$ cat src/rtl/bcd_timer_pkg.sv
// Shared types and constants for the two-digit BCD down timer.
package bcd_timer_pkg;

    localparam int DIGIT_W = 4;
    localparam logic [DIGIT_W-1:0] BCD_MAX = 4'd9;

    typedef enum logic [1:0] {
        ST_IDLE = 2'd0,
        ST_RUN  = 2'd1,
        ST_DONE = 2'd2
    } timer_state_t;

    // Any nibble above 9 is treated as 9 so a loaded digit is always valid BCD.
    function automatic logic [DIGIT_W-1:0] bcd_clamp(input logic [DIGIT_W-1:0] digit);
        return (digit > BCD_MAX) ? BCD_MAX : digit;
    endfunction

endpackage

$ cat src/rtl/bcd_down_digit.sv
// One BCD down-counting digit: load (clamped), decrement with 0->9 wrap,
// and a borrow flag BZ to enable the next-higher digit.
module bcd_down_digit
    import bcd_timer_pkg::*;
(
    input  logic               CK,
    input  logic               AR,
    input  logic               CE,
    input  logic               LD,
    input  logic [DIGIT_W-1:0] D,
    output logic [DIGIT_W-1:0] Q,
    output logic               BZ
);

    always_ff @(posedge CK or negedge AR) begin
        if (!AR) begin
            Q <= '0;
        end else if (LD) begin
            Q <= bcd_clamp(D);
        end else if (CE) begin
            Q <= (Q == '0) ? BCD_MAX : (Q - 4'd1);
        end
    end

    assign BZ = (Q == '0) & CE;

endmodule

$ cat src/rtl/bcd2_down_timer.sv
// Two-digit BCD down timer with IDLE/RUN/DONE control and a borrow-out pulse.
// Define BCD_DOWN_AUTORELOAD_EN to reload the last loaded value at terminal count.
module bcd2_down_timer
    import bcd_timer_pkg::*;
(
    input  logic       CK,
    input  logic       AR,
    input  logic       CE,
    input  logic       LD,
    input  logic [7:0] D,
    output logic [7:0] Q,
    output logic       BO,
    output logic       DONE,
    output logic       RUN
);

    timer_state_t state, state_next;
    logic         bo_next;
    logic [7:0]   d_clamped;
    logic         load_zero;
    logic         count_en;
    logic         terminal;
    logic         end_of_count;
    logic         digit_ld;
    logic [7:0]   digit_d;
    logic         ones_bz;
    logic         tens_bz;

    assign d_clamped = {bcd_clamp(D[7:4]), bcd_clamp(D[3:0])};
    assign load_zero = (d_clamped == 8'h00);

    // Q==00 is excluded so the digit chain can never wrap to 99 from RUN.
    assign count_en = (state == ST_RUN) & CE & ~LD & (Q != 8'h00);
    assign terminal = count_en & (Q == 8'h01);
    assign end_of_count = terminal | tens_bz;

`ifdef BCD_DOWN_AUTORELOAD_EN
    logic [7:0] reload;

    always_ff @(posedge CK or negedge AR) begin
        if (!AR) begin
            reload <= 8'h00;
        end else if (LD) begin
            reload <= d_clamped;
        end
    end

    assign digit_ld = LD | terminal;
    assign digit_d  = LD ? D : reload;
`else
    assign digit_ld = LD;
    assign digit_d  = D;
`endif

    bcd_down_digit u_ones (
        .CK (CK),
        .AR (AR),
        .CE (count_en),
        .LD (digit_ld),
        .D  (digit_d[3:0]),
        .Q  (Q[3:0]),
        .BZ (ones_bz)
    );

    bcd_down_digit u_tens (
        .CK (CK),
        .AR (AR),
        .CE (ones_bz),
        .LD (digit_ld),
        .D  (digit_d[7:4]),
        .Q  (Q[7:4]),
        .BZ (tens_bz)
    );

    always_ff @(posedge CK or negedge AR) begin
        if (!AR) begin
            state <= ST_IDLE;
            BO    <= 1'b0;
            DONE  <= 1'b0;
            RUN   <= 1'b0;
        end else begin
            state <= state_next;
            BO    <= bo_next;
            DONE  <= (state_next == ST_DONE);
            RUN   <= (state_next == ST_RUN);
        end
    end

    always_comb begin
        state_next = state;
        bo_next    = 1'b0;
        if (LD) begin
            state_next = load_zero ? ST_DONE : ST_RUN;
        end else if ((state == ST_RUN) && end_of_count) begin
            bo_next = 1'b1;
`ifdef BCD_DOWN_AUTORELOAD_EN
            state_next = ST_RUN;
`else
            state_next = ST_DONE;
`endif
        end
    end

endmodule

$ cat config.mk
export PLATFORM = ihp-sg13g2
export DESIGN_NAME = bcd2_down_timer
export DESIGN_NICKNAME = d
export VERILOG_FILES = /design/src/rtl/bcd_timer_pkg.sv /design/src/rtl/bcd_down_digit.sv /design/src/rtl/bcd2_down_timer.sv
export SDC_FILE = /design/constraint.sdc
export NUM_CORES = 1
export LEC_CHECK = 0
export BUFFER_PORTS_ARGS = -buffer_cell sg13g2_buf_4
export CAP_MARGIN = 20
export CORE_AREA = 20 20 83 86
export CTS_BUF_LIST = sg13g2_buf_4 sg13g2_buf_8
export DETAILED_ROUTE_END_ITERATION = 6
export DIE_AREA = 0 0 103 106
export HOLD_SLACK_MARGIN = 0.06
export SLEW_MARGIN = 20
export SYNTH_ARGS = -nofsm -noshare
export SYNTH_HDL_FRONTEND = slang
export SYNTH_HIERARCHICAL = 1
export SYNTH_SLANG_ARGS = --single-unit
$ cat constraint.sdc
create_clock -name CK -period 2.2 [get_ports CK]
set_clock_uncertainty 0.1 [all_clocks]
set_input_delay 0.55 -clock CK [delete_from_list [all_inputs] [get_ports CK]]
set_output_delay 0.55 -clock CK [all_outputs]
set_load 0.02 [all_outputs]
# == Yosys cells after proc, flatten, opt, wreduce, memory -nomap -nowiden ==
# Index checks and enable logic that the tools add are counted.
# totals
regBits,13
latchBits,0
ramBits,0
romBits,0
input_bits,12
out_inout_bits,11
word_cells,42
memories,0
# op_classes
add_sub_neg,2
multipliers,0
div_mod_pow,0
n_lt_le_gt_ge,2
eq_ne,4
shift,0
mux,13
bitwise_logic,8
reduce_logical,7
# op_table
op,n
two-way mux 4 bit,8
"equality test 8 x 1 -> 1 bit, second input constant",1
"> comparator 4 bit, second input constant",2
zero test 4 bit,2
zero test 8 bit,1
nonzero test 8 bit,1
"subtractor 4 x 1 -> 4 bit, second input constant",2
AND 1 bit,6
two-way mux 2 bit,3
"equality test 2 x 1 -> 1 bit, second input constant",2
nonzero test 2 bit,2
"equality test 2 bit, second input constant",1
two-way mux 1 bit,2
logical AND 1 bit,1
NOT 1 bit,1
bitwise OR 1 bit,1

# == Longest topological paths before layout ==
# Gate-level depths: netlist (run 1).
# depth
ltp_word,11
depth_mapped,10
mapped_depth_nobuf,10

# == Hierarchy ==
# Netlist (run 1), hierarchy kept.
# by_module_without_submodules
module,instances,cells_each,area_per_inst_um2,seq_area_each_um2
bcd_down_digit,2,28,437.2,196.0
bcd2_down_timer,1,36,566.1,244.9

# == Least setup slack after synthesis (run 1) ==
# Ideal clock, no wire load.
# synth_timing
kind,input -> register
start,input LD
end,register DONE
setup_time_ns,0.126
arrival_ns,1.701
t_required_ns,1.974
slack_ns,0.273
path_stages,9
path_buffers,0
cell_sequence,nor2_1 -> and4_1 -> nand2b_2 -> nor3_1 -> nand2b_2 -> nor3_1 -> nand3b_1 -> and3_1 -> a21oi_1
# synth_via
elab_chain_len,10
elab_cells_between_ends,11
classes_between,eq/ne (1); mux (2); bitwise (7); reduce/logical (1)
# synth_rtl
element,line,source
from (decl),bcd2_down_timer.sv:9,"input logic LD,"
NOT 1 bit,bcd2_down_timer.sv:33,assign count_en = (state == ST_RUN) & CE & ~LD & (Q != 8'h00);
AND 1 bit (2 in series),bcd2_down_timer.sv:33,
net count_en,bcd2_down_timer.sv:21,logic count_en;
AND 1 bit,bcd_down_digit.sv:25,assign BZ = (Q == '0) & CE;
net ones_bz,bcd2_down_timer.sv:26,logic ones_bz;
AND 1 bit,bcd_down_digit.sv:25,
net tens_bz,bcd2_down_timer.sv:27,logic tens_bz;
bitwise OR 1 bit,bcd2_down_timer.sv:35,assign end_of_count = terminal | tens_bz;
logical AND 1 bit,bcd2_down_timer.sv:94,end else if ((state == ST_RUN) && end_of_count) begin
two-way mux 2 bit,bcd2_down_timer.sv:94,
two-way mux 2 bit,bcd2_down_timer.sv:92,if (LD) begin
equality test 2 bit,bcd2_down_timer.sv:84,DONE <= (state_next == ST_DONE);
to (signal assigned),bcd2_down_timer.sv:84,
to (decl),bcd2_down_timer.sv:13,"output logic DONE,"
# The timed path passes the listed nets, and every way through them passes these cells.
# A chain may end at the register's enable or synchronous reset.

# == Worst setup path after layout (run 1) ==
# Same ends and word-level chain as after synthesis.

==> flow_metrics.tcl, run 1 <==
set metrics [dict create \
    clk_path_buf_depth 2 \
    clock_latency_ps 170 \
    root_buffer "buf_4" \
    hold_buffers 0 \
    post-cts-setup-buffers 0 \
    viasPerCell 6.20 \
    netlist_instances 92 \
    grt_max_degree 9 \
    post-dp-hpwl_um 2310 \
    syn2layout_area_growth_pct 28.1 \
    num_tap_cells 0 \
    seqPwrFrac 0.647 \
    wl_metal4_um 44 \
    final_hold_viol_count 0 \
    max-vdd-ir-drop_mv 1.39 \
    drive_gt1_frac 0.236 \
    synthMostInstantiatedCell "dfrbpq_1" \
    post_dp_cell_area_um2 1800 \
    clock_sinks 13 \
    start_util 0.382 \
    die_area_um2 10900 \
    clk_pin_slew_worst_paths_ps 50 \
    finalSetupViolations 0 \
    antenna_cells 0 \
    slew_headroom 0.903 \
    top_layer "Metal4" \
    die_h_um 106 \
    fanout_violations 0 \
    port_buffers 22 \
    layout_min_cycle_time_ps 1980 \
    fmax_mhz 506 \
    rsz0062_at_grt "false" \
    routabilityCongestion 0.526 \
    grt_pass1_wl_um 4670 \
    wl_metal3_um 1320 \
    p_int_w 0.000436 \
    grt_usage 0.0388 \
    worst_pin_slew_ps 244 \
    core_um2 3770 \
    fp.dieW_um 103 \
    dp_cells 119 \
    cp-start-kind "input pin" \
    synth.distinct_cells 25 \
    cp.arrival_ps 1930 \
    outcome "complete, no violations" \
    synth.top_cells.by_count "dfrbpq_1, a21oi_1, nand2b_1, o21ai_1" \
    synth_area_leader_cell "dfrbpq_1" \
    fin_nets 136 \
    cp_max_fo 8 \
    synth_fp_nets 104 \
    worstSetupPathType "in -> reg" \
    clkPwrFrac 0.183 \
    finalSetupTns_ps 0 \
    rows 16 \
    powerDensity_nw_per_um2 294 \
    swShare 0.196 \
    design_area_um2 1850 \
    required_ps 2150 \
    combPwrFrac 0.170 \
    total_leakage_power_nw 132 \
    fin_hold_ws_ps 303 \
    cp-end-kind "flop" \
    synth-seq-area-share 0.442 \
    syn_avg_cell_area_um2 15.7 \
    syn_area_um2 1440 \
    numCtsBuffers 3 \
    hp-class "reg -> reg" \
    instances_no_fill 123 \
    period_share 0.899 \
    netlist.area_leader.share 0.442 \
    yosys_most_used_dff "dfrbpq_1" \
    report.final.slew_viol_count 0 \
    drc 0 \
    io_pins 23 \
    h-tree-depth 1 \
    cts_resized 0 \
    ant_nets 0 \
    vias 762 \
    ys_seq_elements 13 \
    antenna_found_initial 0 \
    grt_pass1_vias 814 \
    grt-ovfl-total 0 \
    drt-metal2-wl_um 1530 \
    synthTopCellsByArea "dfrbpq_1, a21oi_1, or4_1" \
    drt_first_iter_violations 86 \
    firstDrtPassIters 4 \
    synth-warning-count 5 \
    wl_per_cell_um 23.5 \
    routed_wl_um 2890 \
    cts_tree "built" \
    p_switching_w 0.000107 \
    maxCapViolCount 0 \
]
-- layer usage --
metal   global-route usage  up-vias
Metal5                   0        -
Metal4                   0        0
Metal3              0.0612        8
Metal2              0.0998      345
Metal1                   -      409
-- final cells by class --
class | count | area (µm²)
sequential | 13 | 637
timing repair buffer | 27 | 356
fill | 220 | 1930
clock inverter | 1 | 5.44
inverter | 5 | 27.2
clock buffer | 3 | 43.5
multi-input combinational | 74 | 777
-- stage by stage --
step                       util  power [W]  setup slack (ps)
final                     0.489   0.000543               223
after floorplan               -   0.000397               273
after global routing      0.489   0.000568               124
after global placement    0.476   0.000447               123
after detailed placement  0.476   0.000448              62.4
after CTS                 0.489   0.000549               242
-- power groups by stage --
stage	Combinational, W	Sequential, W	Clock [W]
after CTS	0.0000933	0.000351	0.000104
after floorplan	0.0000364	0.000361	0
after global routing	0.000101	0.000354	0.000114
final	0.0000924	0.000351	0.0000993
after detailed placement	0.0000929	0.000355	0
after global placement	0.0000928	0.000355	0
-- cells by family after synthesis --
logic type | Yosys count | share of synthesized area
buffers and inverters | 5 | 0.0189
AND/OR/NAND/NOR | 53 | 0.389
AO/OA/AOI/OAI | 19 | 0.130
flip-flops | 13 | 0.442
XOR/XNOR | 2 | 0.0202
-- critical path, cell delays in order --
cell and delay (ps):
buf_4 80, nor2_1 80, and4_1 200, nand2b_2 120, nor3_1 210, nand2b_2 150, nor3_1 250, nand3b_1 130
and3_1 100, a21oi_1 60
-- cell usage in the layout (no fill, tap or decap), types with 5 or more instances in the layout --
cell	instances
nand3_1	5
o21ai_1	6
inv_1	6
nand2b_1	6
buf_1	5
nor2_1	5
nor2b_1	5
dfrbpq_1	13
a21oi_1	7
buf_4	25
-- state kept, by name, summed over array words and instances (netlist names) --
name	count
BO	1
DONE	1
RUN	1
state	2
u_ones/Q	4
u_tens/Q	4
-- path summary, 6_finish.rpt --
check                            start           to  slack [ps]  cells past startpoint
max                                 LD         DONE         220                     10
min                           state[1]         DONE         300                      3
max reg2reg                u_tens/Q[3]         DONE         340                     10
min reg2reg                   state[1]         DONE         300                      3
max in group asynchronous           AR     state[0]        1250                      2
min in group asynchronous           AR  u_tens/Q[2]         480                      1
Power figures use the tool's default switching activity.
==> run 2: changes to the inputs <==
Settings changed: CTS_BUF_LIST sg13g2_buf_4 sg13g2_buf_8 to not set.
==> run 2 against run 1 <==
  * Hold slack lost 1.2 ps
  * First-iteration DRC count shrank 37%
  * Die area is the same
  * Final area shrank 0.88%
  * Register-to-register slack is essentially flat
==> flow_metrics.tcl, run 2 (synthesis results as in run 1) <==
set metrics [dict create \
    drive_gt1_frac 0.236 \
    fp.dieW_um 103 \
    cp_max_fo 8 \
    finalSetupTns_ps 0 \
    fin_hold_ws_ps 302 \
    slew_headroom 0.902 \
    clock_sinks 13 \
    die_area_um2 10900 \
    pre_cts_ws_ps 62.4 \
    crit_path_start "LD" \
    fill_cells 221 \
    finalSetupViolations 0 \
    path_cells "buf_4 -> nor2_1 -> and4_1 -> nand2b_2 -> nor3_1 -> nand2b_2 -> nor3_1 -> nand3b_1 -> and3_1 -> a21oi_1" \
    viasPerCell 6.23 \
    post-dp-hpwl_um 2310 \
    layout_min_cycle_time_ps 1980 \
    routed_wl_um 2870 \
    drt-metal2-wl_um 1500 \
    reg2regPathDepth 10 \
    rows 16 \
    final_hold_viol_count 0 \
    clock_latency_ps 180 \
    post-route-util 0.485 \
    numCtsBuffers 3 \
    syn2layout_area_growth_pct 27.0 \
    grt_pass1_vias 807 \
    fanout_violations 0 \
    clk_pin_slew_worst_paths_ps 80 \
    max-vdd-ir-drop_mv 2.62 \
    antenna_found_initial 0 \
    num_tap_cells 0 \
    crit_cells 10 \
    dp_cells 119 \
    port_buffers 22 \
    cp.arrival_ps 1940 \
    finalWorstSetupSlack_ps 220 \
    instances_no_fill 123 \
    period_share 0.900 \
    antenna_cells 0 \
    report.final.slew_viol_count 0 \
    critical-path-slowest-cell "nor3_1" \
    clk_path_buf_depth 2 \
    top_regs "u_ones/Q x4, u_tens/Q x4, state x2" \
    maxCapViolCount 0 \
    routabilityCongestion 0.526 \
    wl_per_cell_um 23.4 \
    regToRegSetupSlack_ps 330 \
    max_stage_delay_ps 250 \
    cts_tree "built" \
    layout_common_cells "buf_4, dfrbpq_1, a21oi_1" \
    path_delay_family "simple AND/OR/NAND/NOR gates" \
    worstReg2RegEnd "DONE" \
    powerDensity_nw_per_um2 283 \
    cts_resized 0 \
    grt_pass1_wl_um 4630 \
    cp-endpoint "DONE" \
    post-cts-setup-buffers 0 \
    start_util 0.382 \
    fin_nets 136 \
    vias 766 \
    firstDrtPassIters 4 \
    wl_metal4_um 60 \
    hold_buffers 0 \
    die_h_um 106 \
    fmax_mhz 505 \
    io_pins 23 \
    h-tree-depth 1 \
    grt_max_degree 9 \
    layout_commonest_cell "buf_4" \
    grt-ovfl-total 0 \
    rsz0062_at_grt "false" \
    hp-class "reg -> reg" \
    rr_startpoint "u_ones/Q[3]" \
    core_um2 3770 \
    cp-end-kind "flop" \
    root_buffer "buf_2" \
    wl_metal3_um 1310 \
    required_ps 2160 \
    drc 0 \
    ant_nets 0 \
    cp-start-kind "input pin" \
    outcome "complete, no violations" \
    min_path_cells 3 \
    worstSetupPathType "in -> reg" \
    cp.buffers_inverters 1 \
    drt_first_iter_violations 54 \
    worst_pin_slew_ps 246 \
    total_leakage_power_nw 132 \
    grt_usage 0.0387 \
]
[run 2: cell types whose count changed in the layout (fill, tap and decap cells not counted)]
cell,before,now
buf_2,0,3
buf_4,25,22
[run 2: where the power goes]
group / internal (W) / total (W) / switching [W]
clock: 0.0000288 / 0.0000761 / 0.0000472
combinational: 0.0000496 / 0.0000924 / 0.0000428
sequential: 0.000333 / 0.000349 / 0.0000161
total: 0.000411 / 0.000517 / 0.000106
[run 2: layout make-up]
cell class | count | area, µm² | share of cell area
multi-input cells | 74 | 777 | 0.425
flip-flops and latches | 13 | 637 | 0.348
repair buffers | 27 | 356 | 0.194
clock buffers | 3 | 27.2 | 0.0149
inverters | 5 | 27.2 | 0.0149
clock inverters | 1 | 5.44 | 0.00298
[run 2: worst min path at each step]
stage                 from           to  slack [ps]
5_1_grt        u_tens/Q[0]  u_tens/Q[0]         360
4_1_cts           state[1]         DONE         310
3_3_place_gp   u_tens/Q[1]  u_tens/Q[1]         300
2_1_floorplan     state[0]           BO         210
3_5_place_dp      state[1]         DONE         300
6_report          state[1]         DONE         300
[run 2: layer usage]
metal	global-route usage	share of wire
Metal5	0	0
Metal4	0	0.021
Metal3	0.0619	0.46
Metal2	0.0984	0.52
[run 2: metrics by stage]
step / power (W) / instance area (µm²)
finish: 0.000517 / 1830
detailed placement: 0.000448 / 1800
CTS: 0.000522 / 1830
global placement: 0.000447 / 1800
floorplan: 0.000397 / 1440
global route: 0.000540 / 1830
[run 2: worst reg2reg max path, stage by stage (launching register included)]
cell	delay, ps
dfrbpq_1	280
nor3_2	100
nand3b_1	60
and4_1	190
nand2b_2	120
nor3_1	210
nand2b_2	150
nor3_1	250
nand3b_1	130
and3_1	100
a21oi_1	60
